File: src/rtl/flipflop_bist_if.sv
// Connection bundle between the flip-flop BIST controller and the cell it
// exercises, plus the start/status handshake to the test controller.
interface flipflop_bist_if #(
   parameter int NUM_VECTORS = 16,
   parameter int ERR_W       = 8
);
   localparam int VEC_W = (NUM_VECTORS > 1) ? $clog2(NUM_VECTORS) : 1;

   logic             start;
   logic             dut_d;
   logic             dut_reset;
   logic             dut_q;
   logic             dut_q_bar;
   logic             busy;
   logic             done;
   logic             pass;
   logic [ERR_W-1:0] err_count;
   logic [VEC_W-1:0] vec_index;

   // BIST side: drives stimulus and status, observes the cell
   modport master (
      input  start, dut_q, dut_q_bar,
      output dut_d, dut_reset, busy, done, pass, err_count, vec_index
   );

   // Cell / test-controller side
   modport slave (
      output start, dut_q, dut_q_bar,
      input  dut_d, dut_reset, busy, done, pass, err_count, vec_index
   );
endinterface

File: src/rtl/flipflop_bist.sv
// Self-test controller for a single-bit D flip-flop cell. Drives d/reset
// vectors, samples q/q_bar at the last edge of each vector and keeps a
// saturating error count.
//
//   state  | meaning
//   -------+-----------------------------------------------------------
//   S_IDLE | cell held in reset, waiting for start
//   S_INIT | cell held in reset for HOLD cycles, then q==0 check
//   S_RUN  | vectors 0..NUM_VECTORS-1, HOLD cycles each, checked at end
//   S_DONE | result frozen, cell held in reset, start restarts
module flipflop_bist #(
   parameter int NUM_VECTORS = 16,
   parameter int HOLD        = 2,
   parameter int RST_START   = 8,
   parameter int RST_LEN     = 4,
   parameter int ERR_W       = 8
) (
   input  logic             clock,
   input  logic             reset,
   flipflop_bist_if.master  bus
);
   localparam int VEC_W  = (NUM_VECTORS > 1) ? $clog2(NUM_VECTORS) : 1;
   localparam int HOLD_W = (HOLD > 1) ? $clog2(HOLD) : 1;
   localparam logic [VEC_W-1:0]  LAST_VEC  = VEC_W'(NUM_VECTORS - 1);
   localparam logic [HOLD_W-1:0] HOLD_LOAD = HOLD_W'(HOLD - 1);

   typedef enum logic [1:0] {S_IDLE, S_INIT, S_RUN, S_DONE} state_t;

   state_t            state, state_n;
   logic [HOLD_W-1:0] hold_cnt, hold_n;
   logic [VEC_W-1:0]  vec, vec_n;
   logic [ERR_W-1:0]  err, err_n;
   logic              d_r, d_n;
   logic              dres_r, dres_n;
   logic              exp_q;
   logic [1:0]        inc;

   // Window test naturally truncates when the window runs past the last vector
   function automatic logic in_window(input int k);
      return (k >= RST_START) && (k < RST_START + RST_LEN);
   endfunction

   function automatic logic [ERR_W-1:0] sat_add(input logic [ERR_W-1:0] a,
                                                 input logic [1:0] b);
      logic [ERR_W:0] s;
      s = {1'b0, a} + (ERR_W+1)'(b);
      return s[ERR_W] ? {ERR_W{1'b1}} : s[ERR_W-1:0];
   endfunction

   // State and stimulus registers
   always_ff @(posedge clock or posedge reset) begin
      if (reset) begin
         state    <= S_IDLE;
         hold_cnt <= '0;
         vec      <= '0;
         err      <= '0;
         d_r      <= 1'b0;
         dres_r   <= 1'b1;
      end else begin
         state    <= state_n;
         hold_cnt <= hold_n;
         vec      <= vec_n;
         err      <= err_n;
         d_r      <= d_n;
         dres_r   <= dres_n;
      end
   end

   // Next-state, vector sequencing and check logic
   always_comb begin
      state_n = state;
      hold_n  = hold_cnt;
      vec_n   = vec;
      err_n   = err;
      d_n     = d_r;
      dres_n  = dres_r;
      exp_q   = dres_r ? 1'b0 : vec[0];
      inc     = {1'b0, (bus.dut_q != exp_q)} + {1'b0, (bus.dut_q_bar == bus.dut_q)};
      case (state)
         S_IDLE, S_DONE: begin
            d_n    = 1'b0;
            dres_n = 1'b1;
            if (bus.start) begin
               state_n = S_INIT;
               err_n   = '0;
               vec_n   = '0;
               hold_n  = HOLD_LOAD;
            end
         end
         S_INIT: begin
            if (hold_cnt == '0) begin
               if (bus.dut_q != 1'b0 || bus.dut_q_bar != 1'b1)
                  err_n = sat_add(err, 2'd1);
               state_n = S_RUN;
               vec_n   = '0;
               d_n     = 1'b0;
               dres_n  = in_window(0);
               hold_n  = HOLD_LOAD;
            end else begin
               hold_n = hold_cnt - 1'b1;
            end
         end
         S_RUN: begin
            if (hold_cnt == '0) begin
               err_n = sat_add(err, inc);
               if (vec == LAST_VEC) begin
                  state_n = S_DONE;
                  d_n     = 1'b0;
                  dres_n  = 1'b1;
               end else begin
                  vec_n  = vec + 1'b1;
                  d_n    = vec_n[0];
                  dres_n = in_window(int'(vec) + 1);
                  hold_n = HOLD_LOAD;
               end
            end else begin
               hold_n = hold_cnt - 1'b1;
            end
         end
         default: state_n = S_IDLE;
      endcase
   end

   assign bus.dut_d     = d_r;
   assign bus.dut_reset = dres_r;
   assign bus.busy      = (state == S_INIT) || (state == S_RUN);
   assign bus.done      = (state == S_DONE);
   assign bus.pass      = (state == S_DONE) && (err == '0);
   assign bus.err_count = err;
   assign bus.vec_index = vec;
endmodule

File: src/flat_wrapper.sv
// flat-port wrapper written by rule: the top's interface ports become plain ports
module flipflop_bist_flat 
#(
   parameter int NUM_VECTORS = 16,
   parameter int HOLD        = 2,
   parameter int RST_START   = 8,
   parameter int RST_LEN     = 4,
   parameter int ERR_W       = 8
)
  (clock, reset, bus_start, bus_dut_q, bus_dut_q_bar, bus_dut_d, bus_dut_reset, bus_busy, bus_done, bus_pass, bus_err_count, bus_vec_index);
  flipflop_bist_if #(.NUM_VECTORS(NUM_VECTORS), .ERR_W(ERR_W)) bus_i ();
  input  logic clock;
  input  logic reset;
  input wire logic [$bits(bus_i.start)-1:0] bus_start;
  input wire logic [$bits(bus_i.dut_q)-1:0] bus_dut_q;
  input wire logic [$bits(bus_i.dut_q_bar)-1:0] bus_dut_q_bar;
  output wire logic [$bits(bus_i.dut_d)-1:0] bus_dut_d;
  output wire logic [$bits(bus_i.dut_reset)-1:0] bus_dut_reset;
  output wire logic [$bits(bus_i.busy)-1:0] bus_busy;
  output wire logic [$bits(bus_i.done)-1:0] bus_done;
  output wire logic [$bits(bus_i.pass)-1:0] bus_pass;
  output wire logic [$bits(bus_i.err_count)-1:0] bus_err_count;
  output wire logic [$bits(bus_i.vec_index)-1:0] bus_vec_index;
  assign bus_i.start = bus_start;
  assign bus_i.dut_q = bus_dut_q;
  assign bus_i.dut_q_bar = bus_dut_q_bar;
  assign bus_dut_d = bus_i.dut_d;
  assign bus_dut_reset = bus_i.dut_reset;
  assign bus_busy = bus_i.busy;
  assign bus_done = bus_i.done;
  assign bus_pass = bus_i.pass;
  assign bus_err_count = bus_i.err_count;
  assign bus_vec_index = bus_i.vec_index;
  flipflop_bist #(.NUM_VECTORS(NUM_VECTORS), .HOLD(HOLD), .RST_START(RST_START), .RST_LEN(RST_LEN), .ERR_W(ERR_W)) u_core (.clock(clock), .reset(reset), .bus(bus_i));
endmodule
File: config.mk
export PLATFORM = asap7
export DESIGN_NAME = flipflop_bist_flat
export DESIGN_NICKNAME = d
export VERILOG_FILES = /design/src/rtl/flipflop_bist_if.sv /design/src/rtl/flipflop_bist.sv /design/src/flat_wrapper.sv
export SDC_FILE = /design/constraint.sdc
export NUM_CORES = 1
export LEC_CHECK = 0
export BUFFER_PORTS_ARGS = -buffer_cell BUFx4_ASAP7_75t_R
export CAP_MARGIN = 20
export CORE_UTILIZATION = 55
export CORNER = WC
export DETAILED_ROUTE_END_ITERATION = 7
export MAX_ROUTING_LAYER = M5
export PLACE_DENSITY_LB_ADDON = 0.1
export SETUP_SLACK_MARGIN = 2.0
export SKIP_LAST_GASP = 1
export SLEW_MARGIN = 25
export SYNTH_ARGS = -nofsm -noshare
export SYNTH_HDL_FRONTEND = slang
export SYNTH_SLANG_ARGS = --single-unit
File: constraint.sdc
# times in ps, capacitances in fF
create_clock -name clock -period 650 [get_ports clock]
set_clock_uncertainty 20 [all_clocks]
set_input_delay 130 -clock clock [delete_from_list [all_inputs] [get_ports clock]]
set_output_delay 130 -clock clock [all_outputs]
set_load 1 [all_outputs]
======== Word-level counts from Yosys, hierarchy flattened ========
Index checks and enable logic that the tools add are counted.
storage, ports and cells
  bits in registers ....................... 17
  input bits .............................. 5
  logic and storage cells ................. 68
cells by class
  add/subtract/negate cells ............... 6
  magnitude comparators ................... 2
  eq/ne operators ......................... 12
  multiplexer cells ....................... 30
  bitwise gates (word level) .............. 1
  reductions and logical operators ........ 11
operators by type and width
  kind                 count
  $mux 8               6
  $ge 32x5->1 const B  1
  $lt 32x5->1 const B  1
  $pmux 8 s3           1
  $mux 4               4
  $pmux 4 s3           1
  $reduce_and 4->1     3
  $mux 1               10
  $add 8x1->9 const B  1
  $add 8x2->9          1
  $pmux 1 s3           3
  $logic_not 8->1      1
  $mux 2               4
  $ne 2x2->1 const B   4
  $pmux 2 s3           1
  $add 4x1->5 const B  1
  $add 4x1->4 const B  1
  $eq 2x2->1 const B   2
  $eq 4x4->1 const B   1
  $ne 2x1->1 const B   2
  $add 1x1->2          1
  $eq 2x1->1 const B   1
  $logic_and 1x1->1    2
  $logic_not 2->1      1
  7 further kinds      8

======== Depth between registers and ports, before layout ========
Gate-level depths: netlist (run 1).
  depth in word-level cells ............... 7
  depth in mapped cells ................... 11
  mapped depth without buffers ............ 9

======== Worst setup path before layout (run 1) ========
OpenSTA, ideal clock, no wires.
  path type ............................... register to register
  from .................................... register u_core.vec[0] (netlist: u_core.bus.vec_index[0])
  to ...................................... register u_core.err[5] (netlist: u_core.bus.err_count[5])
  arrival ................................. 577.0 ps
  data required time ...................... 619.4 ps
  path slack .............................. 42.4 ps
  stages on the path, launching flop included .. 12
  buffers on the path ..................... 2
  period minus slack after synthesis ...... 607.6 ps
  path through ............................ DFFASRHQNx1 -> INVx1 -> AND2x2 -> XNOR2x2 -> FAx1 -> OR4x1 -> BUFx6f -> OR3x1 -> AND3x1 -> OR3x1 -> OA211x2 -> BUFx6f
on the way
  word-level cells in the longest chain between the ends .. 7
ends and longest elaborated chain
  what                    line                  RTL
  from (decl)             flipflop_bist.sv:31   logic [VEC_W-1:0] vec, vec_n;
  from (signal assigned)  flipflop_bist.sv:62   vec <= vec_n;
  $mux 1                  flipflop_bist.sv:77   exp_q = dres_r ? 1'b0 : vec[0];
  $ne 1x1->1              flipflop_bist.sv:78   inc = {1'b0, (bus.dut_q != exp_q)} + {1'b0, (bus.dut_q_bar == bus.dut_q)};
  $add 1x1->2             flipflop_bist.sv:78
  $add 8x2->9             flipflop_bist.sv:46   s = {1'b0, a} + (ERR_W+1)'(b);
  $mux 8                  flipflop_bist.sv:47   return s[ERR_W] ? {ERR_W{1'b1}} : s[ERR_W-1:0];
  $mux 8                  flipflop_bist.sv:104  if (hold_cnt == '0) begin
  $pmux 8 s3              flipflop_bist.sv:79   case (state)
  to (signal assigned)    flipflop_bist.sv:63   err <= err_n;
  to (decl)               flipflop_bist.sv:32   logic [ERR_W-1:0] err, err_n;
Every way passes these cells. The select of a mux whose other input is x is not followed.
A chain may end at the register's enable or synchronous reset.

======== Final worst setup path (run 1) ========
  from .................................... register u_core.state[1]
  to ...................................... output port bus_pass
on the way
  word-level cells in the longest chain between the ends .. 2
ends and longest elaborated chain
  what                    line                  RTL
  from (decl)             flipflop_bist.sv:29   state_t state, state_n;
  from (signal assigned)  flipflop_bist.sv:60   state <= state_n;
  $eq 2x2->1              flipflop_bist.sv:128  assign bus.pass = (state == S_DONE) && (err == '0);
  $logic_and 1x1->1       flipflop_bist.sv:128
  to (decl)               flat_wrapper.sv:21    output wire logic [$bits(bus_i.pass)-1:0] bus_pass;
Every way passes these cells.

==> flow_summary.toml, run 1 <==
[worst_setup_path]
critPathTopFamily = "simple AND/OR/NAND/NOR gates"
critPathRequiredTime_ps = 500
cp_max_fo = 7
ff2ff_path_depth = 9
rr_endpoint = "u_core.bus.err_count[5]$_DFFE_PP0P_"
cpPeakStageDelay_ps = 141
worstSetupPathType = "flip-flop to output pin"
cp-end-kind = "output pin"
ff2ff_setup_slack_ps = 98
r2r-start = "u_core.bus.vec_index[0]$_DFFE_PP0P_"
crit_chain = "NOR2x1 -> AND5x1 -> AND5x1 -> BUFx4"
cp.arrival_ps = 411
crit_buf_inv = 1
cpMostUsedCell = "AND5x1"
crit_slowest_cell = "DFFASRHQNx1"
start_kind = "flip-flop"
path_depth = 4

[yosys]
synth.largest_area_cell = "DFFASRHQNx1"
synth_area_leaders = "DFFASRHQNx1 32%, AO21x1 6.0%, NAND2x1 5.1%"
syn_area_per_cell_um2 = 0.125
synth-seq-cells = 17
ys.flop_type = "DFFASRHQNx1"
yosys-top-cells-count = "21 x INVx1, 17 x DFFASRHQNx1, 14 x AO21x1, 12 x NAND2x1"
yosysTopAreaCellShare_pct = 31.5
yosysMostFrequentCell = "INVx1"
synthCells = 164
seq_area_frac_synth_pct = 31.5
synth.distinct_cells = 29
synth_warnings = 1
syn_area_um2 = 20.5
synth-async-reset-ratio_pct = 100

[route]
vias = 1516
wl_per_cell_um = 1.58
wl_um = 380
dr.pass1.iters = 2
drt_iter0_drc = 31
drc = 0
final_antenna_net_count = 0
vias_per_cell = 6.29

[grt]
grt_overflow = 0
grt_start_max_net_pins = 16
grt_usage_pct = 9.72
grt_pass1_wl_um = 636
grt_pass1_vias = 1441

[sta]
fin_crit_sh_pct = 86.3
grt_setup_unrepaired = "false"
tightestPinTransition_ps = 162
setup_tns_ps = 0
setup_viol = 0
finalMaxSlewViolations = 0
max_freq_mhz = 1780
fin_crit_ps = 561
max_slew_margin_pct = 49.5
worst_slack_ps = 89.1
hold_violations = 0

[clocking]
clkLatencyLatePin_ps = 67
cts-buffers-inserted = 3
clockRootBuffer = "BUFx2"
clockBufferDepth = 2
cts_hold_buf = 0
cts_max_level = 1
path_clk_slew_ps = 50
cts_tree = "built"
cts_setup_buffers = 0
ctsResizeCount = 0
cts_sinks = 17

[cells_and_area]
layout-drive-gt1-share_pct = 30.5
antenna_cells = 0
final_util_pct = 67.5
syn2layout_area_growth_pct = 18.5
fin_nets = 204

[min_path]
min_path_type = "input port to asynchronous set/reset pin"

[run_status]
status = "finished clean"

[floorplan]
die_w_um = 8.10
die_y_um = 8.10
coreArea_um2 = 35.9
start_util_pct = 56.9
top_level_ports = 22
die_area_um2 = 65.6
num_rows = 22

[pwr]
ir_worst_vdd_mv = 2.20
leakagePower_nw = 257
powerDensity_nw_per_um2 = 7630

[placement]
dp_hpwl_um = 300
gp_congestion = 0.552
port_buffers = 21
place_worst_setup_slack_ps = 54.8

[flow_run]
maxCapViolations = 0
## sequential cells by signal, summed over array words and instances, names as in the netlist
signal                cells
u_core.hold_cnt           1
u_core.state              2
u_core.bus.dut_reset      1
u_core.bus.dut_d          1
u_core.bus.err_count      8
u_core.bus.vec_index      4
## how the worst max path moves through the flow
stage	startpoint	endpoint	slack, ps
6_report	u_core.state[1]$_DFFE_PP0P_	bus_pass	89
5_1_grt	u_core.state[1]$_DFFE_PP0P_	bus_pass	75
4_1_cts	u_core.state[1]$_DFFE_PP0P_	bus_pass	86
3_5_place_dp	bus_dut_q	u_core.bus.err_count[1]$_DFFE_PP0P_	55
3_3_place_gp	bus_dut_q	u_core.bus.err_count[1]$_DFFE_PP0P_	60
2_1_floorplan	u_core.bus.vec_index[0]$_DFFE_PP0P_	u_core.bus.err_count[5]$_DFFE_PP0P_	42
## worst reg2reg max path: cells and delay by family, from the launching register on
family | cells | stage delay (ps)
xor+xnor | 1 | 37
fa+ha+maj | 1 | 32
simple gates | 5 | 276
flops | 1 | 101
buf+inv | 1 | 26
compound gates | 1 | 56
## routing by layer
layer  wire [um]  GRT usage (%)
M5            11           2.49
M3           191           15.4
M7             0              -
M4            27           1.50
M6             0              -
M2           150           16.7
## final cells by class
type,count,area (um^2)
fill,209,11.7
timing repair buffer,28,2.77
sequential,17,6.44
inverter,21,0.919
tap,44,1.28
tie,17,0.744
clock buffer,4,0.423
multi-input combinational,110,11.6
## cell families after synthesis
family                     after synthesis  share of synthesized area, %
other                                    1                         0.214
xor gates and xnor gates                 5                          3.92
AOI/OAI and AO/OA                       47                          26.7
DFF                                     17                          31.5
adders and majority gates                1                         0.998
and+or+nand+nor                         57                          25.3
buffers and inverters                   36                          11.3
## report_power, final
part | internal (mW) | leakage, nW | switching, mW
clock network | 0.00876 | 7.07 | 0.00805
registers | 0.0339 | 36.7 | 0.0156
logic | 0.0619 | 213 | 0.0565
## cells in the final DEF, fill, tap and decap left out, drive strengths merged, types with 2 or more instances in the layout
cell	instances
AND4	2
OR4	7
XNOR2	5
OA21	7
INV	21
DFFASRHQN	17
AO21	14
AOI211	2
OR2	4
OR3	10
AND2	6
NAND2	12
AND3	4
AOI22	3
AND5	2
NOR2	10
AOI21	6
TIEHI	17
BUF	32
OAI21	6
OA211	3
AO32	2
## metrics by stage
stage	total power [mW]	std cells	hold WS, ps	cell area [um^2]
after global placement	0.167	235	84.3	23.5
after detailed placement	0.169	237	84.0	23.8
after CTS	0.186	241	57.4	24.2
after floorplan	0.149	180	72.5	21.2
after global routing	0.193	241	55.8	24.2
final	0.185	241	59.7	24.2
No activity file was read; power rests on OpenSTA's default activity.
==> run 2, diff against run 1 <==
==> constraint.sdc (replaced) <==
# times in ps, capacitances in fF
create_clock -name clock -period 610 [get_ports clock]
set_clock_uncertainty 20 [all_clocks]
set_input_delay 122 -clock clock [delete_from_list [all_inputs] [get_ports clock]]
set_output_delay 122 -clock clock [all_outputs]
set_load 1 [all_outputs]
==> flow_summary.toml, run 2 (same netlist as run 1, synthesis figures left out) <==
[floorplan]
die_w_um = 8.10
start_util_pct = 56.9
die_area_um2 = 65.6
top_level_ports = 22
die_y_um = 8.10
coreArea_um2 = 35.9
num_rows = 22

[pwr]
leakagePower_nw = 251
ir_worst_vdd_mv = 2.34
powerDensity_nw_per_um2 = 8050

[worst_setup_path]
startpoint = "u_core.state[1]$_DFFE_PP0P_"
rr_endpoint = "u_core.bus.err_count[6]$_DFFE_PP0P_"
ff2ff_path_depth = 9
critPathRequiredTime_ps = 468
cp_max_fo = 7
cp.arrival_ps = 409
start_kind = "flip-flop"
r2r-start = "u_core.bus.vec_index[0]$_DFFE_PP0P_"
cp-end-kind = "output pin"
ff2ff_setup_slack_ps = 67
worstSetupPathType = "flip-flop to output pin"

[clocking]
clockBufferDepth = 2
ctsResizeCount = 0
cts_tree = "built"
cts_hold_buf = 0
clkLatencyLatePin_ps = 66
cts_max_level = 1
clockRootBuffer = "BUFx2"
cts_setup_buffers = 0
path_clk_slew_ps = 47
cts_sinks = 17
cts-buffers-inserted = 3

[grt]
grt_overflow = 0
grt_pass1_wl_um = 644
grt_start_max_net_pins = 18
grt_pass1_vias = 1487
grt_usage_pct = 9.63

[route]
vias_per_cell = 6.35
drc = 0
drt_iter0_drc = 20
final_antenna_net_count = 0
wl_um = 375
wl_per_cell_um = 1.56
vias = 1524
dr.pass1.iters = 3

[placement]
gp_congestion = 0.545
placed_cells = 236
dp_hpwl_um = 292
port_buffers = 21

[sta]
setup_tns_ps = 0
fin_crit_ps = 551
finalMaxSlewViolations = 0
grt_setup_unrepaired = "false"
setup_viol = 0
hold_violations = 0
tightestPinTransition_ps = 162
fin_crit_sh_pct = 90.3
max_slew_margin_pct = 49.4
max_freq_mhz = 1810

[cells_and_area]
final_util_pct = 66.6
multi_input_area_um2 = 11.6
mostFrequentLayoutCell = "BUFx4"
fin_nets = 203
layout_common_cells = "21 x BUFx4, 20 x INVx1, 17 x DFFASRHQNx1, 17 x TIEHIx1, 14 x AO21x1"
layout-drive-gt1-share_pct = 30.6
antenna_cells = 0
seq_area_um2 = 6.44
nFillCells = 200
instances_no_fill = 240
largest_reg_flops = 8
syn2layout_area_growth_pct = 17.0

[run_status]
status = "finished clean"

[min_path]
min_path_type = "input port to asynchronous set/reset pin"

[flow_run]
maxCapViolations = 0
-- run 2: layer usage --
metal / global-route usage [%] / vias to the layer above / wire length (um)
M5: 1.97 / 0 / 8
M7: - / - / 0
M6: - / 0 / 0
M3: 16.4 / 72 / 200
M4: 1.62 / 13 / 22
M1: - / 601 / -
M2: 15.7 / 838 / 143
-- run 2: worst max-delay path, cell delays in order, from the launching register on --
cell and delay, ps:
DFFASRHQNx1 141, NOR2x1 35, AND5x1 65, AND5x1 64
BUFx4 39
-- run 2: cell type report --
| class | count | share of cell area [%] |
|---|---|---|
| inverter | 21 | 3.90 |
| sequential | 17 | 26.9 |
| clock buffer | 4 | 1.22 |
| multi-input combinational | 110 | 48.7 |
| tap | 44 | 5.36 |
| timing repair buffer | 27 | 10.8 |
| tie | 17 | 3.11 |
-- run 2: metrics by stage --
step	setup slack (ps)	hold slack [ps]	instance area, um^2	power, mW
after floorplan	2.43	72.5	21.2	0.158
after global placement	37.2	81.0	23.6	0.178
after detailed placement	31.5	81.1	23.6	0.180
after CTS	57.1	70.8	23.9	0.193
after global routing	46.5	65.3	23.9	0.201
final	58.9	64.1	23.9	0.193
-- run 2: worst max-delay path by stage --
stage | endpoint | slack (ps)
floorplan | u_core.bus.err_count[5]$_DFFE_PP0P_ | 2
global placement | u_core.bus.err_count[6]$_DFFE_PP0P_ | 37
detailed placement | u_core.bus.err_count[6]$_DFFE_PP0P_ | 31
CTS | bus_pass | 57
global route | bus_pass | 47
finish | bus_pass | 59
-- run 2: report_power, final --
part / leakage, nW / switching [mW] / internal (mW)
clock network: 3.77 / 0.00811 / 0.00520
logic: 210 / 0.0605 / 0.0658
registers: 36.7 / 0.0167 / 0.0361
total: 251 / 0.0853 / 0.107
==> run 3, diff against run 2 <==
--- a/config.mk
+++ b/config.mk
@@ -10,10 +10,10 @@
 export CORE_UTILIZATION = 55
 export CORNER = WC
 export DETAILED_ROUTE_END_ITERATION = 7
+export GPL_ROUTABILITY_DRIVEN = 0
 export MAX_ROUTING_LAYER = M5
-export PLACE_DENSITY_LB_ADDON = 0.1
+export PLACE_DENSITY = 0.82
 export SETUP_SLACK_MARGIN = 2.0
-export SKIP_LAST_GASP = 1
 export SLEW_MARGIN = 25
 export SYNTH_ARGS = -nofsm -noshare
 export SYNTH_HDL_FRONTEND = slang
==> flow_summary.toml, run 3 (same netlist as run 1, synthesis figures left out) <==
[clocking]
cts_hold_buf = 0
clockRootBuffer = "BUFx2"
cts_max_level = 1
clkLatencyLatePin_ps = 66
ctsResizeCount = 0
cts-buffers-inserted = 3
path_clk_slew_ps = 49
cts_tree = "built"
cts_sinks = 17
clockBufferDepth = 2
cts_setup_buffers = 0

[floorplan]
die_w_um = 8.10
coreArea_um2 = 35.9
top_level_ports = 22
num_rows = 22
die_y_um = 8.10
die_area_um2 = 65.6
start_util_pct = 56.9

[min_path]
min_path_type = "input port to asynchronous set/reset pin"

[route]
dr.pass1.iters = 2
drc = 0
vias = 1590
final_antenna_net_count = 0
wl_um = 376
drt_iter0_drc = 45
wl_per_cell_um = 1.57
vias_per_cell = 6.65

[sta]
setup_viol = 0
fin_crit_sh_pct = 93.5
finalMaxSlewViolations = 0
max_slew_margin_pct = 49.4
setup_tns_ps = 0
grt_setup_unrepaired = "false"
tightestPinTransition_ps = 162
fin_crit_ps = 570
worst_slack_ps = 39.7
max_freq_mhz = 1750
hold_violations = 0
hold_slack_ps = 66.0

[worst_setup_path]
worstSetupPathType = "flip-flop to flip-flop"
cp.arrival_ps = 615
cp-end-kind = "flip-flop"
cp_max_fo = 8
critPathRequiredTime_ps = 655
start_kind = "flip-flop"

[placement]
port_buffers = 21
place_area_um2 = 23.5
dp_hpwl_um = 293
place_worst_setup_slack_ps = 32.6

[cells_and_area]
layout_common_cells = "21 x BUFx4, 20 x INVx1, 17 x DFFASRHQNx1, 17 x TIEHIx1, 14 x AO21x1"
fin_nets = 202
syn2layout_area_growth_pct = 16.6
mostFrequentLayoutCell = "BUFx4"
largest_reg_flops = 8
layout-drive-gt1-share_pct = 30.3
antenna_cells = 0
design_area_um2 = 23.9

[pwr]
leakagePower_nw = 249
powerDensity_nw_per_um2 = 8040
total_power_mw = 0.192
ir_worst_vdd_mv = 2.48

[grt]
grt_use_m3_pct = 15.7
grt_pass1_vias = 1497
grt_start_max_net_pins = 18
grt_usage_pct = 9.62
m4_usage_pct = 1.69
gr-usage-m2_pct = 16.3
grt_overflow = 0
grt.busiest_layer = "M2"
grt_pass1_wl_um = 646

[run_status]
status = "finished clean"

[flow_run]
maxCapViolations = 0
-- run 3: cell type report --
class / instances / area [um^2]
Fill cell: 189 / 12.1
Multi-Input combinational cell: 110 / 11.6
Sequential cell: 17 / 6.44
Timing Repair Buffer: 26 / 2.51
Tap cell: 44 / 1.28
Inverter: 21 / 0.933
Tie cell: 17 / 0.744
Clock buffer: 4 / 0.292
-- run 3: power breakdown --
part / internal (mW) / leakage, nW / switching [mW]
sequential: 0.0361 / 36.7 / 0.0164
combinational: 0.0653 / 209 / 0.0604
clock: 0.00520 / 3.77 / 0.00818
-- run 3: stage by stage --
step | utilization, % | instances
3_3_place_gp | 65.5 | 235
3_5_place_dp | 65.5 | 235
5_1_grt | 66.4 | 239
6_report | 66.4 | 239
4_1_cts | 66.4 | 239
2_1_floorplan | - | 180
-- run 3: final timing paths --
path,cells past startpoint,slack [ps],endpoint,from
setup / recovery,9,40,u_core.bus.err_count[6]$_DFFE_PP0P_,u_core.bus.vec_index[0]$_DFFE_PP0P_
hold / removal,2,66,u_core.state[0]$_DFFE_PP0P_,reset
setup reg to reg,9,40,u_core.bus.err_count[6]$_DFFE_PP0P_,u_core.bus.vec_index[0]$_DFFE_PP0P_
hold reg to reg,1,82,u_core.bus.err_count[7]$_DFFE_PP0P_,u_core.bus.err_count[7]$_DFFE_PP0P_
max in group asynchronous,2,435,u_core.bus.dut_reset$_DFFE_PP1P_,reset
min in group clock,3,71,u_core.hold_cnt$_DFFE_PP0P_,bus_start
-- run 3: worst max-delay path: stages, from the launching register on --
cell,delay (ps)
DFFASRHQNx1,101
INVx1,44
AND2x2,43
XNOR2x2,38
FAx1,32
OR4x1,96
BUFx2,54
OR4x1,57
AO32x1,48
OA21x2,36
-- run 3: per-layer routing --
layer | share of wire [%] | wire (um)
M7 | 0 | 0
M6 | 0 | 0
M5 | 3.2 | 12
M4 | 6.9 | 26
M3 | 53 | 198
M2 | 37 | 138
